[config.mk]
export PLATFORM = asap7
export DESIGN_NAME = dac_serial_tx
export DESIGN_NICKNAME = d
export VERILOG_FILES = /design/src/rtl/dac_tx_pkg.sv /design/src/rtl/dac_bit_timer.sv /design/src/rtl/dac_serial_tx.sv
export SDC_FILE = /design/constraint.sdc
export NUM_CORES = 1
export LEC_CHECK = 0
export BUFFER_PORTS_ARGS = -buffer_cell BUFx2_ASAP7_75t_R
export CORE_ASPECT_RATIO = 0.5
export CORE_MARGIN = 1.5
export CORE_UTILIZATION = 25
export CORNER = WC
export DETAILED_ROUTE_END_ITERATION = 6
export SLEW_MARGIN = 10
export SYNTH_ARGS = -nofsm -noshare
export SYNTH_HDL_FRONTEND = slang
export SYNTH_HIERARCHICAL = 1
export SYNTH_MINIMUM_KEEP_SIZE = 0
export SYNTH_SLANG_ARGS = --single-unit
[constraint.sdc]
# times in ps, capacitances in fF
create_clock -name clk -period 560 [get_ports clk]
set_input_delay 28 -clock clk [delete_from_list [all_inputs] [get_ports clk]]
set_output_delay 28 -clock clk [all_outputs]
set_load 5 [all_outputs]
[src/rtl/dac_tx_pkg.sv]
// dac_tx_pkg
//   Shared definitions for the serial DAC transmitter: FSM state encoding,
//   load-strobe mode constants and the channel-index width helper.
package dac_tx_pkg;

  typedef enum logic [2:0] {
    ST_IDLE,
    ST_LOAD,
    ST_SHIFT,
    ST_GAP,
    ST_LATCH,
    ST_DONE
  } state_t;

  // ld after every channel, or a single ld after the last enabled channel
  localparam int LD_EACH = 0;
  localparam int LD_LAST = 1;

  // Width of a channel index; a single-channel build still gets one bit.
  function automatic int ch_idx_w(input int n_ch);
    return (n_ch <= 1) ? 1 : $clog2(n_ch);
  endfunction

endpackage

[src/rtl/dac_bit_timer.sv]
// dac_bit_timer
//   Bit timing for the serial DAC link. A CLK_DIV prescaler toggles sclk every
//   CLK_DIV cycles while running; a bit lasts one full sclk period (low half
//   first). Restarted at each SHIFT entry so every word begins on a fresh bit.
// Ports:
//   clk, RST   clock, synchronous active-high reset
//   restart    next cycle is the first cycle of a new word
//   run        current cycle is a shift cycle
//   sclk       registered serial bit clock
//   bit_adv    the current cycle is the last of a bit (next cycle starts a new bit)
//   last_bit   the bit being shifted is the final bit of the word
module dac_bit_timer
  import dac_tx_pkg::*;
#(
  parameter int DATA_W  = 16,
  parameter int CLK_DIV = 2
) (
  input  logic clk,
  input  logic RST,
  input  logic restart,
  input  logic run,
  output logic sclk,
  output logic bit_adv,
  output logic last_bit
);

  localparam int CNT_W = (CLK_DIV > 1) ? $clog2(CLK_DIV) : 1;
  localparam int BIT_W = $clog2(DATA_W + 1);

  logic [CNT_W-1:0] cnt_q, cnt_d;
  logic [BIT_W-1:0] bit_q, bit_d;
  logic             sclk_q, sclk_d;
  logic             half_end;

  assign half_end = (cnt_q == CNT_W'(CLK_DIV - 1));
  assign bit_adv  = run && half_end && sclk_q;
  assign last_bit = (bit_q == BIT_W'(DATA_W - 1));
  assign sclk     = sclk_q;

  always_comb begin
    cnt_d  = cnt_q;
    sclk_d = sclk_q;
    bit_d  = bit_q;
    if (restart) begin
      cnt_d  = '0;
      sclk_d = 1'b0;
      bit_d  = '0;
    end else if (run) begin
      if (half_end) begin
        cnt_d  = '0;
        sclk_d = ~sclk_q;
        // the bit ends as the high half ends
        if (sclk_q) bit_d = bit_q + BIT_W'(1);
      end else begin
        cnt_d = cnt_q + CNT_W'(1);
      end
    end else begin
      cnt_d  = '0;
      sclk_d = 1'b0;
    end
  end

  always_ff @(posedge clk) begin
    if (RST) begin
      cnt_q  <= '0;
      sclk_q <= 1'b0;
      bit_q  <= '0;
    end else begin
      cnt_q  <= cnt_d;
      sclk_q <= sclk_d;
      bit_q  <= bit_d;
    end
  end

endmodule

[src/rtl/dac_serial_tx.sv]
// dac_serial_tx
//   Serial DAC transmitter. On a start tick it captures up to N_CH words and
//   shifts each enabled one MSB-first with cs/sclk/sdo, then strobes ld either
//   after every channel (LD_MODE=0) or once after the last one (LD_MODE=1).
//   Every output is a flop loaded from the next-state view of the FSM.
// Ports:
//   clk, RST   clock, synchronous active-high reset (aborts a frame)
//   start      sample tick, honoured only in IDLE
//   data       N_CH words, channel 0 in the LSB slice
//   ch_en      channel enable mask
//   busy       high outside IDLE
//   done       one-cycle pulse at frame end
//   cs         high while a word is being shifted
//   sclk, sdo  serial bit clock and data
//   ch_sel     channel currently shifted / latched
//   ld         one-cycle DAC load strobe
module dac_serial_tx
  import dac_tx_pkg::*;
#(
  parameter int DATA_W  = 16,
  parameter int N_CH    = 2,
  parameter int CLK_DIV = 2,
  parameter int LD_MODE = 0
) (
  input  logic                        clk,
  input  logic                        RST,
  input  logic                        start,
  input  logic [N_CH*DATA_W-1:0]      data,
  input  logic [N_CH-1:0]             ch_en,
  output logic                        busy,
  output logic                        done,
  output logic                        cs,
  output logic                        sclk,
  output logic                        sdo,
  output logic [ch_idx_w(N_CH)-1:0]   ch_sel,
  output logic                        ld
);

  localparam int CW = ch_idx_w(N_CH);

  state_t                   state_q, state_d;
  logic [N_CH*DATA_W-1:0]   data_q, data_d, src_data;
  logic [N_CH-1:0]          mask_q, mask_d, src_mask;
  logic [CW-1:0]            ch_sel_q, ch_sel_d;
  logic [DATA_W-1:0]        sreg_q, sreg_d, next_word;
  logic [CW:0]              search;
  int                       search_from;
  logic                     busy_q, busy_d, done_q, done_d, cs_q, cs_d;
  logic                     sdo_q, sdo_d, ld_q, ld_d;
  logic                     timer_restart, timer_run, bit_adv, last_bit;

  // Lowest enabled channel at or above 'from'; MSB of the result flags a hit.
  function automatic logic [CW:0] find_en(input logic [N_CH-1:0] mask, input int from);
    logic [CW:0] res;
    res = '0;
    for (int i = N_CH - 1; i >= 0; i--) begin
      if (i >= from && mask[i]) res = {1'b1, CW'(i)};
    end
    return res;
  endfunction

  assign timer_run = (state_q == ST_SHIFT);

  dac_bit_timer #(
    .DATA_W  (DATA_W),
    .CLK_DIV (CLK_DIV)
  ) u_timer (
    .clk      (clk),
    .RST      (RST),
    .restart  (timer_restart),
    .run      (timer_run),
    .sclk     (sclk),
    .bit_adv  (bit_adv),
    .last_bit (last_bit)
  );

  always_comb begin
    state_d  = state_q;
    data_d   = data_q;
    mask_d   = mask_q;
    ch_sel_d = ch_sel_q;
    sreg_d   = sreg_q;
    // In LOAD the search runs on the live inputs so the first word is ready
    // for the very first SHIFT cycle; later it looks above the current channel.
    src_data    = (state_q == ST_LOAD) ? data  : data_q;
    src_mask    = (state_q == ST_LOAD) ? ch_en : mask_q;
    search_from = (state_q == ST_LOAD) ? 0 : int'(ch_sel_q) + 1;
    search      = find_en(src_mask, search_from);
    next_word   = src_data[int'(search[CW-1:0]) * DATA_W +: DATA_W];

    case (state_q)
      ST_IDLE: begin
        if (start) state_d = ST_LOAD;
      end
      ST_LOAD: begin
        data_d = data;
        mask_d = ch_en;
        if (search[CW]) begin
          ch_sel_d = search[CW-1:0];
          sreg_d   = next_word;
          state_d  = ST_SHIFT;
        end else begin
          state_d = ST_DONE;
        end
      end
      ST_SHIFT: begin
        if (bit_adv) begin
          if (last_bit) state_d = ST_GAP;
          else          sreg_d  = {sreg_q[DATA_W-2:0], 1'b0};
        end
      end
      ST_GAP: begin
        if (LD_MODE == LD_EACH || !search[CW]) begin
          state_d = ST_LATCH;
        end else begin
          ch_sel_d = search[CW-1:0];
          sreg_d   = next_word;
          state_d  = ST_SHIFT;
        end
      end
      ST_LATCH: begin
        if (search[CW]) begin
          ch_sel_d = search[CW-1:0];
          sreg_d   = next_word;
          state_d  = ST_SHIFT;
        end else begin
          state_d = ST_DONE;
        end
      end
      ST_DONE: state_d = ST_IDLE;
      default: state_d = ST_IDLE;
    endcase

    timer_restart = (state_d == ST_SHIFT) && (state_q != ST_SHIFT);
    busy_d = (state_d != ST_IDLE);
    done_d = (state_d == ST_DONE);
    cs_d   = (state_d == ST_SHIFT);
    ld_d   = (state_d == ST_LATCH);
    sdo_d  = (state_d == ST_SHIFT) && sreg_d[DATA_W-1];
  end

  always_ff @(posedge clk) begin
    if (RST) begin
      state_q  <= ST_IDLE;
      data_q   <= '0;
      mask_q   <= '0;
      ch_sel_q <= '0;
      sreg_q   <= '0;
      busy_q   <= 1'b0;
      done_q   <= 1'b0;
      cs_q     <= 1'b0;
      sdo_q    <= 1'b0;
      ld_q     <= 1'b0;
    end else begin
      state_q  <= state_d;
      data_q   <= data_d;
      mask_q   <= mask_d;
      ch_sel_q <= ch_sel_d;
      sreg_q   <= sreg_d;
      busy_q   <= busy_d;
      done_q   <= done_d;
      cs_q     <= cs_d;
      sdo_q    <= sdo_d;
      ld_q     <= ld_d;
    end
  end

  assign busy   = busy_q;
  assign done   = done_q;
  assign cs     = cs_q;
  assign sdo    = sdo_q;
  assign ld     = ld_q;
  assign ch_sel = ch_sel_q;

endmodule

## Word-level counts from Yosys, hierarchy flattened

Cells that the tools add are included.

- $add $sub $neg: 3
- Order comparisons: 2
- Equal/unequal tests: 12
- Shift-type cells: 1
- Muxes and demuxes: 14
- Bitwise logic cells: 2
- Reduce and logical (&&, ||, !) cells: 16

Operator list:

| cell | number |
|---|---|
| 2-to-1 mux 16 bit | 3 |
| 2-to-1 mux 32 bit | 1 |
| case mux 16 bit (2 select lines) | 1 |
| variable part select 32 x 6 -> 16 bit | 1 |
| 2-to-1 mux 3 bit | 4 |
| case mux 3 bit (4 select lines) | 1 |
| == test 3 x 2 -> 1 bit, second input constant | 3 |
| == test 3 bit, second input constant | 3 |
| 2-to-1 mux 2 bit | 4 |
| logical AND 1 bit | 6 |
| adder 5 x 1 -> 5 bit, second input constant | 1 |
| == test 5 x 4 -> 1 bit, second input constant | 1 |
| greater-or-equal comparator 1 x 2 -> 1 bit, first input constant | 2 |
| != test 2 bit, second input constant | 2 |
| AND reduction 4 bit | 1 |
| OR reduction 2 bit | 2 |
| OR reduction 4 bit | 1 |
| == test 3 x 1 -> 1 bit, second input constant | 1 |
| zero test 3 bit | 1 |
| != test 3 x 2 -> 1 bit, second input constant | 1 |
| AND reduction 3 bit | 1 |
| nonzero test 3 bit | 1 |
| OR reduction 3 bit | 1 |
| adder 1 x 1 -> 2 bit, second input constant | 1 |
| other kinds (5) | 6 |

- Register bits after elaboration: 66
- Word-level logic and storage cells: 64

## Longest topological paths before layout

Gate-level depths: netlist (run 1).

- Depth after elaboration: 11
- Depth in mapped cells: 11

## Hierarchy

Netlist (run 1), hierarchy kept.

Modules (own cells, without submodules):

| module | times used | cells each | area an instance (um^2) | seq. area each (um^2) |
|---|---|---|---|---|
| dac_serial_tx | 1 | 247 | 32.820 | 12.247 |
| dac_bit_timer | 1 | 39 | 5.336 | 2.041 |

## Worst setup path after synthesis (run 1)

No wires, ideal clock.

- Path kind: flip-flop to flip-flop
- Start point: reg state_q[1]
- End point: reg sdo_q, in the netlist sdo
- Setup time: 9.2 ps
- Arrival time: 494.5 ps
- Data required time: 550.8 ps
- Slack: 56.4 ps
- Cell stages (with the launch flop): 12
- Buffers on the path: 3
- Period minus slack after synthesis: 503.6 ps
- Path through: DFFHQNx1 > BUFx6f > INVx2 > AND3x1 > BUFx2 > AND2x2 > AND5x1 > AO21x1 > OA22x2 > BUFx6f > NOR2x1 > OA21x2

RTL lines:

| element | line | RTL |
|---|---|---|
| start, declared | dac_serial_tx.sv:41 | `state_t state_q, state_d;` |
| start signal, assigned | dac_serial_tx.sv:155 | `state_q <= state_d;` |
| == test 3 x 2 -> 1 bit (*) | dac_serial_tx.sv:62 | `assign timer_run = (state_q == ST_SHIFT);` |
| via timer_run | dac_serial_tx.sv:50 | `logic timer_restart, timer_run, bit_adv, last_bit;` |
| logical AND 1 bit (*) (2 in a row) | dac_bit_timer.sv:36 | `assign bit_adv = run && half_end && sclk_q;` |
| via bit_adv | dac_serial_tx.sv:50 |  |
| 2-to-1 mux 3 bit | dac_serial_tx.sv:107 | `if (bit_adv) begin` |
| case mux 3 bit (4 select lines) | dac_serial_tx.sv:91 | `case (state_q)` |
| == test 3 x 2 -> 1 bit | dac_serial_tx.sv:139 | `sdo_d = (state_d == ST_SHIFT) && sreg_d[DATA_W-1];` |
| logical AND 1 bit (*) | dac_serial_tx.sv:139 |  |
| end signal, assigned | dac_serial_tx.sv:163 | `sdo_q <= sdo_d;` |
| end, declared | dac_serial_tx.sv:49 | `logic sdo_q, sdo_d, ld_q, ld_d;` |

The timed path passes the listed nets; every way through them passes the cells marked *. The select of a mux whose other input is x is not followed.
A chain may end at the register's enable or synchronous reset.

## Final worst setup path (run 1)

- Start point: reg u_timer.bit_q[1]
- End point: reg sreg_q[6]

- Longest elaborated chain between the ends: 3

RTL lines:

| element | line | RTL |
|---|---|---|
| start, declared | dac_bit_timer.sv:31 | `logic [BIT_W-1:0] bit_q, bit_d;` |
| start signal, assigned | dac_bit_timer.sv:71 | `bit_q <= bit_d;` |
| == test 5 x 4 -> 1 bit | dac_bit_timer.sv:37 | `assign last_bit = (bit_q == BIT_W'(DATA_W - 1));` |
| via last_bit | dac_serial_tx.sv:50 |  |
| != test 2 bit (no line) | - |  |
| AND reduction 4 bit (no line) | - |  |
| end signal, assigned | dac_serial_tx.sv:159 | `sreg_q <= sreg_d;` |
| end, declared | dac_serial_tx.sv:45 | `logic [DATA_W-1:0] sreg_q, sreg_d, next_word;` |

The timed path passes the listed nets, and every way through them passes these cells.

==> results of run 1 <==
[flip-flops by register name, summed over array words and instances, names as in the netlist]
| register | flops |
|---|---|
| data_q | 16 |
| state_q | 3 |
| cs | 1 |
| u_timer/sclk | 1 |
| ld | 1 |
| done | 1 |
| busy | 1 |
| sdo | 1 |
| u_timer/bit_q | 5 |
| mask_q | 1 |
| u_timer/cnt_q | 1 |
| ch_sel | 1 |
| sreg_q | 16 |
[critical path, delay by kind of cell, from the launching register on]
kind,cells,cell delay [ps]
AO/OA/AOI/OAI,4,182
AND/OR/NAND/NOR,3,164
flip-flops,1,108
buffers and inverters,1,17
[metal layers]
layer | track usage | routed length (um) | vias to the layer above
M1 | - | - | 1065
M2 | 0.09367 | 334 | 1419
M3 | 0.06928 | 337 | 118
M4 | 0.01073 | 43 | 41
M5 | 0.01788 | 51 | 0
M6 | 0 | 0 | 0
M7 | 0 | 0 | -
[cells in the final DEF, fill, tap and decap left out, types with 7 or more instances in the layout]
| master | Yosys | final |
|---|---|---|
| INVx1 | 23 | 23 |
| OAI21x1 | 15 | 15 |
| AND2x2 | 7 | 7 |
| DFFHQNx1 | 49 | 49 |
| NAND2x1 | 16 | 16 |
| BUFx2 | 35 | 64 |
| OA21x2 | 21 | 21 |
| OA211x2 | 30 | 30 |
| AOI221x1 | 14 | 14 |
| AO21x1 | 7 | 7 |
| AND3x1 | 21 | 21 |
| NOR2x1 | 10 | 10 |
[final cells by class]
cell class	instances	area (sq um)	area share
Sequential cell	49	14.29	0.3377
Tap cell	62	1.808	0.04273
Clock inverter	1	0.1021	0.002412
Multi-Input combinational cell	170	19.38	0.4580
Clock buffer	7	0.8311	0.01964
Timing Repair Buffer	66	4.841	0.1144
Inverter	24	1.064	0.02516
[power by group]
group | internal (mW) | switching, mW | total, mW
Combinational | 0.0720 | 0.0912 | 0.164
Sequential | 0.130 | 0.0148 | 0.144
Clock | 0.0220 | 0.0273 | 0.0493
[how the worst max path moves through the flow]
stage / start / to / slack [ps] / cells after the start
finish: u_timer/bit_q[1]$_SDFFE_PP0P_ / sreg_q[6]$_SDFFE_PP0P_ / 62 / 8
floorplan: state_q[1]$_SDFF_PP0_ / sdo$_SDFF_PP0_ / 56 / 11
global route: u_timer/bit_q[1]$_SDFFE_PP0P_ / sreg_q[6]$_SDFFE_PP0P_ / 42 / 8
detailed placement: u_timer/bit_q[1]$_SDFFE_PP0P_ / sreg_q[6]$_SDFFE_PP0P_ / 76 / 8
global placement: state_q[0]$_SDFF_PP0_ / u_timer/bit_q[1]$_SDFFE_PP0P_ / 69 / 7
CTS: u_timer/bit_q[1]$_SDFFE_PP0P_ / sreg_q[6]$_SDFFE_PP0P_ / 63 / 8
[Yosys cell counts (2+ instances only)]
cell type / count
OA211x2: 30
OR3x1: 3
BUFx6f: 3
BUFx3: 5
AND5x1: 4
AND3x1: 21
XOR2x2: 2
AOI221x1: 14
OR2x2: 2
AO21x1: 7
NOR2x1: 10
OR4x1: 2
OA21x2: 21
DFFHQNx1: 49
NAND2x1: 16
OA31x2: 2
OAI21x1: 15
BUFx2: 35
AND2x2: 7
INVx1: 23
AO32x1: 2
[cell families (layout without fill, tap and decap cells)]
group	count (synthesis)	count (layout)	share of synthesized area
compound gates	97	97	0.3271
simple gates	71	71	0.1723
buf+inv	67	98	0.1177
flops	49	49	0.3745
xor+xnor	2	2	0.008407
[per-stage QoR]
| stage | hold WS [ps] | worst slack (ps) | util |
|---|---|---|---|
| 6_report | 1.730 | 61.58 | 0.2898 |
| 5_1_grt | 1.295 | 41.85 | 0.2898 |
| 4_1_cts | 0.7056 | 63.47 | 0.2898 |
| 3_5_place_dp | 86.22 | 75.50 | 0.2754 |
| 3_3_place_gp | 85.89 | 69.21 | 0.2754 |
| 2_1_floorplan | 60.88 | 56.36 | - |
==> results.toml, run 1 <==
[die]
io-pin-count = 44
die-area_sq_um = 240.2
die_h_um = 11.74
start_util = 0.2614
die_w_um = 20.47
coreArea_sq_um = 146.0
row_count = 31

[synthesis]
synth-main-ff-cell = "DFFHQNx1"
async_reset_ff_frac = 0
syn_nets = 323
syn_area_sq_um = 38.16
avgSynthCellArea_sq_um = 0.1334
synth_top_area_share = 0.3745
synth_cell_types = 34
yosys-top-cells-area = "DFFHQNx1 37%, OA211x2 9.2%, AOI221x1 7.5%, BUFx2 6.7%, OA21x2 5.6%"
yosysWarnings = 33
seq_area_frac_synth = 0.3745
synth-seq-cells = 49
yosysTopAreaCell = "DFFHQNx1"
synthCells = 286

[placement]
dpl_cell_area_sq_um = 40.21
place_inst = 355
gp_congestion = 0.5196
portBuffers = 43
hpwl_um = 552.5

[sta]
skew_ps = 6.599
drv_slew = 0
period_share = 0.8900
fmax_ghz = 2.006
slew_headroom = 0.3086
setup_tns_ps = 0
setup_violations = 0
finalHoldViolCount = 0
fin_crit_ps = 498.4
grt_setup_unrepaired = "no"
worst_pin_slew_ps = 221.3

[flow_run]
drv_cap = 0

[pwr]
power_uw = 357.4
ir_drop_mv = 1.749
p_leak_nw = 497.8
power.density_nw_per_um2 = 8446

[setup_path]
crit-reg2reg-launch = "u_timer/bit_q[1]$_SDFFE_PP0P_"
critPathLaunchType = "flop"
crit_fanout = 16
path_cells = "OR4x1, NOR2x1, INVx1, AND5x1, AO21x1, OA22x2, OA21x2, AOI221x1"
path_class = "reg2reg"
reg2reg_depth = 8
cp-end-kind = "flop"
worstPathArrival_ps = 558
slowest_stage = "DFFHQNx1"
timing.rr.end = "sreg_q[6]$_SDFFE_PP0P_"
rrSetupSlack_ps = 62
cp.required_ps = 619
max_stage_delay_ps = 108

[clock_network]
cts_max_path_buffers = 2
clk_latency_ps = 86
cts_sinks = 49
cts_tree = "done"
root_buffer = "BUFx4"
post-cts-setup-buffers = 0
htree_num_levels = 2
ctsHoldBuffers = 16
clk_pin_slew_worst_paths_ps = 44
cts_made_buffers = 5
cts-resized-gates = 0

[route]
firstDrtPassIters = 3
via_count = 2643
ant_nets = 0
drt-initial-drc-count = 55
finalWirelength_um = 766
vias_per_cell = 6.974
drc = 0
wl_per_cell_um = 2.021

[grt]
grt_pass1_vias = 2479
grt_first_pass_wirelength_um = 1211
grt.total_usage = 0.03910
grt_max_degree = 46
grt.overflow.total = 0

[min_path]
hp-start = "data[16]"
min_path_type = "in2reg"
hold_end = "data_q[16]$_SDFF_PP0_"
min_path_cells = 3

[layout]
final_cells = 379
area_growth_pct = 10.89
finish.instance_area_sq_um = 42.31
num-fill-cells = 650
fin_nets = 353
n_antenna_cell = 0
drive_above_1_share = 0.4574

[outcome]
status = "completed"
(Power assumes the default switching activity.)
==> run 2, diff against run 1 <==
--- a/config.mk
+++ b/config.mk
@@ -8,9 +8,10 @@
 export BUFFER_PORTS_ARGS = -buffer_cell BUFx2_ASAP7_75t_R
 export CORE_ASPECT_RATIO = 0.5
 export CORE_MARGIN = 1.5
-export CORE_UTILIZATION = 25
+export CORE_UTILIZATION = 46
 export CORNER = WC
 export DETAILED_ROUTE_END_ITERATION = 6
+export PLACE_DENSITY = 0.68
 export SLEW_MARGIN = 10
 export SYNTH_ARGS = -nofsm -noshare
 export SYNTH_HDL_FRONTEND = slang
==> run 2 against run 1 <==
Against the previous run: non-clock buffer count is the same; count of clock-buffer cells in the layout grew 1; first-iteration DRC count fell by 40%; die area shrank 38%; design area shrank 1.0%; critical endpoint is now u_timer/bit_q[1]$_SDFFE_PP0P_; highest routed layer unchanged.
==> results.toml, run 2 (synthesis results as in run 1) <==
[setup_path]
path_cells = "INVx1, OR3x1, AO21x1, OA21x2, NOR2x1, AND5x1, AO21x1"
cp-end-kind = "flop"
crit_fanout = 8
path_class = "reg2reg"
critPathLaunchType = "flop"
critPathBufInv = 1
cp_common_cell = "AO21x1"
worstPathArrival_ps = 558
startpoint = "state_q[2]$_SDFF_PP0_"
max_stage_delay_ps = 114
crit-reg2reg-launch = "state_q[2]$_SDFF_PP0_"
cpLargestDelayFamily = "simple AND/OR/NAND/NOR gates"
cp.required_ps = 624
slowest_stage = "DFFHQNx1"

[sta]
slew_headroom = 0.2975
fmax_ghz = 2.026
drv_slew = 0
grt_setup_unrepaired = "no"
worst_pin_slew_ps = 224.8
fin_crit_ps = 493.5
skew_ps = 5.925
holdWs_ps = 3.608
finalHoldViolCount = 0
timing.final.ws_setup_ps = 66.53
setup_violations = 0
period_share = 0.8812
setup_tns_ps = 0

[clock_network]
cts_tree = "done"
post-cts-setup-buffers = 0
clk_latency_ps = 84
clk_pin_slew_worst_paths_ps = 40
htree_num_levels = 2
root_buffer = "BUFx4"
cts_made_buffers = 5
cts-resized-gates = 0
cts_sinks = 49
cts_max_path_buffers = 2

[die]
row_count = 23
die_w_um = 15.88
die_h_um = 9.440
coreArea_sq_um = 79.81
die-area_sq_um = 149.9
start_util = 0.4781
io-pin-count = 44

[layout]
n_antenna_cell = 0
multi_input_comb_area_sq_um = 19.38
layout_commonest_cell = "BUFx2"
num-fill-cells = 399
final-seq-area_sq_um = 14.29
fin_util = 0.5248
area_growth_pct = 9.782
drive_above_1_share = 0.4574
finish.instance_area_sq_um = 41.89
reg.largest.list = "data_q x16, sreg_q x16, u_timer/bit_q x5"
fin_nets = 353
final_cells = 363
mostFrequentLayoutCells = "66 x BUFx2, 49 x DFFHQNx1, 30 x OA211x2, 23 x INVx1"

[route]
drc = 0
drt-initial-drc-count = 33
firstDrtPassIters = 3
via_count = 2717
wl_per_cell_um = 2.041
finalWirelength_um = 741
vias_per_cell = 7.485
ant_nets = 0

[grt]
grt.total_usage = 0.06138
grt.overflow.total = 0
grt_first_pass_wirelength_um = 1183
grt_pass1_vias = 2531
grt_max_degree = 46

[pwr]
ir_drop_mv = 3.245
power.density_nw_per_um2 = 8554
power_uw = 358.3
p_leak_nw = 498.6

[placement]
hpwl_um = 531.3
gp_congestion = 0.5014
dpl_cell_area_sq_um = 39.73
portBuffers = 43
place_ws_ps = 75.83
place_inst = 339

[min_path]
min_path_type = "in2reg"
hp-start = "start"

[flow_run]
drv_cap = 0

[outcome]
status = "completed"
-- run 2: cell types whose count changed in the layout (fill, tap and decap cells not counted) --
cell	before	now
BUFx10	1	2
BUFx2	64	66
BUFx3	2	1
BUFx4f	1	0
INVx5	1	0
-- run 2: area by class of cell --
type | count | area share
Multi-Input combinational cell | 170 | 0.4626
Inverter | 24 | 0.02541
Tap cell | 46 | 0.03202
Clock buffer | 8 | 0.02367
Sequential cell | 49 | 0.3411
Timing Repair Buffer | 66 | 0.1152
-- run 2: repair_timing --
item	CTS	global route
hold buffers	15	1
hold endpoints to repair	15	1
endpoints found under the setup margin	0	0
-- run 2: power by group --
part           internal (mW)  switching [mW]  leakage (nW)
sequential             0.130          0.0151           129
combinational         0.0714          0.0906           352
clock                 0.0257          0.0253          17.7
-- run 2: worst reg2reg max path, delay by kind of cell (launching register included) --
kind / cells / stage delay, ps
AO/OA/AOI/OAI: 3 / 132
flip-flops: 1 / 114
AND/OR/NAND/NOR: 3 / 180
buffers and inverters: 1 / 48
-- run 2: path summary, 6_finish.rpt --
kind                                                       to  slack [ps]  cells past startpoint
worst max register to register  u_timer/bit_q[1]$_SDFFE_PP0P_          67                      7
worst min-delay path                    state_q[0]$_SDFF_PP0_           4                      4
worst min register to register        sreg_q[11]$_SDFFE_PP0P_          89                      1
worst max-delay path            u_timer/bit_q[1]$_SDFFE_PP0P_          67                      7
-- run 2: per-layer routing --
layer	vias up	routed length [um]	global-route usage
M7	-	0	0
M6	0	0	0
M5	0	29	0.01942
M4	35	59	0.02328
M3	133	354	0.1210
M2	1484	297	0.1353
M1	1065	-	-
==> run 3, diff against run 2 <==
--- a/config.mk
+++ b/config.mk
@@ -11,7 +11,7 @@
 export CORE_UTILIZATION = 46
 export CORNER = WC
 export DETAILED_ROUTE_END_ITERATION = 6
-export PLACE_DENSITY = 0.68
+export PLACE_DENSITY = 0.71
 export SLEW_MARGIN = 10
 export SYNTH_ARGS = -nofsm -noshare
 export SYNTH_HDL_FRONTEND = slang
==> run 3 against run 2 <==
Against the previous run: clock power is 15% lower; first-iteration DRC count grew to 2.6 times the previous value; routed wire length is 0.94% lower; die area unchanged; utilization shrank 0.44 points; critical path depth unchanged; sequential power about the same; count of clock-buffer cells in the layout fell by 2; via count fell by 0.59%.
==> results.toml, run 3 (synthesis results as in run 1) <==
[sta]
fmax_ghz = 2.001
setup_violations = 0
fin_crit_ps = 499.7
setup_tns_ps = 0
skew_ps = 5.934
grt_setup_unrepaired = "no"
finalHoldViolCount = 0
slew_headroom = 0.3187
drv_slew = 0
period_share = 0.8923
worst_pin_slew_ps = 218.0

[layout]
reg.largest.list = "data_q x16, sreg_q x16, u_timer/bit_q x5"
drive_above_1_share = 0.4522
n_antenna_cell = 0
layout_commonest_cell = "BUFx2"
area_growth_pct = 8.865
num-fill-cells = 405
fin_nets = 352
mostFrequentLayoutCells = "64 x BUFx2, 49 x DFFHQNx1, 30 x OA211x2, 23 x INVx1"
finish.instance_area_sq_um = 41.54

[clock_network]
ctsHoldBuffers = 15
root_buffer = "BUFx4"
cts_made_buffers = 5
cts_max_path_buffers = 2
htree_num_levels = 2
post-cts-setup-buffers = 0
clk_pin_slew_worst_paths_ps = 37
cts_tree = "done"
clk_latency_ps = 84
cts-resized-gates = 0
cts_sinks = 49

[die]
coreArea_sq_um = 79.81
die_h_um = 9.440
start_util = 0.4781
row_count = 23
die-area_sq_um = 149.9
die_w_um = 15.88
io-pin-count = 44

[placement]
hpwl_um = 522.1
portBuffers = 43
gp_congestion = 0.5212
dpl_cell_area_sq_um = 39.73

[route]
drt-initial-drc-count = 86
firstDrtPassIters = 4
wl_per_cell_um = 2.039
drc = 0
via_count = 2701
ant_nets = 0
finalWirelength_um = 734
vias_per_cell = 7.503

[pwr]
ir_drop_mv = 4.489
power.density_nw_per_um2 = 8449
p_leak_nw = 492.4

[setup_path]
worstPathArrival_ps = 558
crit_fanout = 20
path_class = "reg2reg"
cpLargestDelayFamily = "compound AO/OA/AOI/OAI gates"
path_cells = "INVx1, OR3x1, AO21x1, BUFx2, OA22x2, OA21x2, AOI221x1"
slowest_stage = "DFFHQNx1"
cp-end-kind = "flop"
critPathBufInv = 2
cp.required_ps = 618
max_stage_delay_ps = 113
critPathLaunchType = "flop"

[grt]
grt_first_pass_wirelength_um = 1174
grt_max_degree = 46
grt_pass1_vias = 2572
grt.total_usage = 0.06059
grt.overflow.total = 0

[outcome]
status = "completed"

[flow_run]
drv_cap = 0

[min_path]
min_path_type = "in2reg"
==> run 3: path summary, 6_finish.rpt <==
| check | from | endpoint | slack (ps) | depth (start not counted) |
|---|---|---|---|---|
| min | data[16] | data_q[16]$_SDFF_PP0_ | 6 | 3 |
| min reg2reg | sreg_q[2]$_SDFFE_PP0P_ | sreg_q[2]$_SDFFE_PP0P_ | 89 | 1 |
| max reg2reg | state_q[2]$_SDFF_PP0_ | sreg_q[13]$_SDFFE_PP0P_ | 60 | 7 |
| max | state_q[2]$_SDFF_PP0_ | sreg_q[13]$_SDFFE_PP0P_ | 60 | 7 |
==> run 3: final cells by class <==
type | instances | area [sq um] | area share
clock buffer | 6 | 0.7144 | 0.01720
tap | 46 | 1.341 | 0.03229
sequential | 49 | 14.29 | 0.3440
timing repair buffer | 65 | 4.753 | 0.1144
inverter | 24 | 1.064 | 0.02562
multi-input combinational | 170 | 19.38 | 0.4665
==> run 3: routing by layer <==
metal  share of wire  routed length (um)  GRT usage
M2              0.42                 310     0.1414
M3              0.45                 333     0.1079
M4             0.068                  50    0.02222
M5             0.054                  40    0.02618
M6                 0                   0          0
M7                 0                   0          0
==> run 3: worst min-delay path, delay by kind of cell <==
kind | cells | cell delay, ps
buf+inv | 1 | 23
simple gates | 1 | 29
compound gates | 1 | 32
==> run 3: metrics by stage <==
stage               utilization  power [mW]  cells  worst slack, ps  hold WS, ps
floorplan                     -      0.3094    286            56.36        60.88
global placement         0.4978      0.3068    339            77.70        85.44
detailed placement       0.4978      0.3086    339            71.88        85.80
CTS                      0.5205      0.3509    360            66.08        4.621
global route             0.5205      0.3629    360            45.12       0.7434
finish                   0.5205      0.3510    360            60.32        5.666
==> run 3: where the power goes <==
group / total, mW / leakage (nW) / internal, mW / switching [mW]
Sequential: 0.145 / 129 / 0.130 / 0.0153
Clock: 0.0431 / 12.5 / 0.0186 / 0.0245
Combinational: 0.163 / 351 / 0.0715 / 0.0909
Total: 0.351 / 492 / 0.220 / 0.131
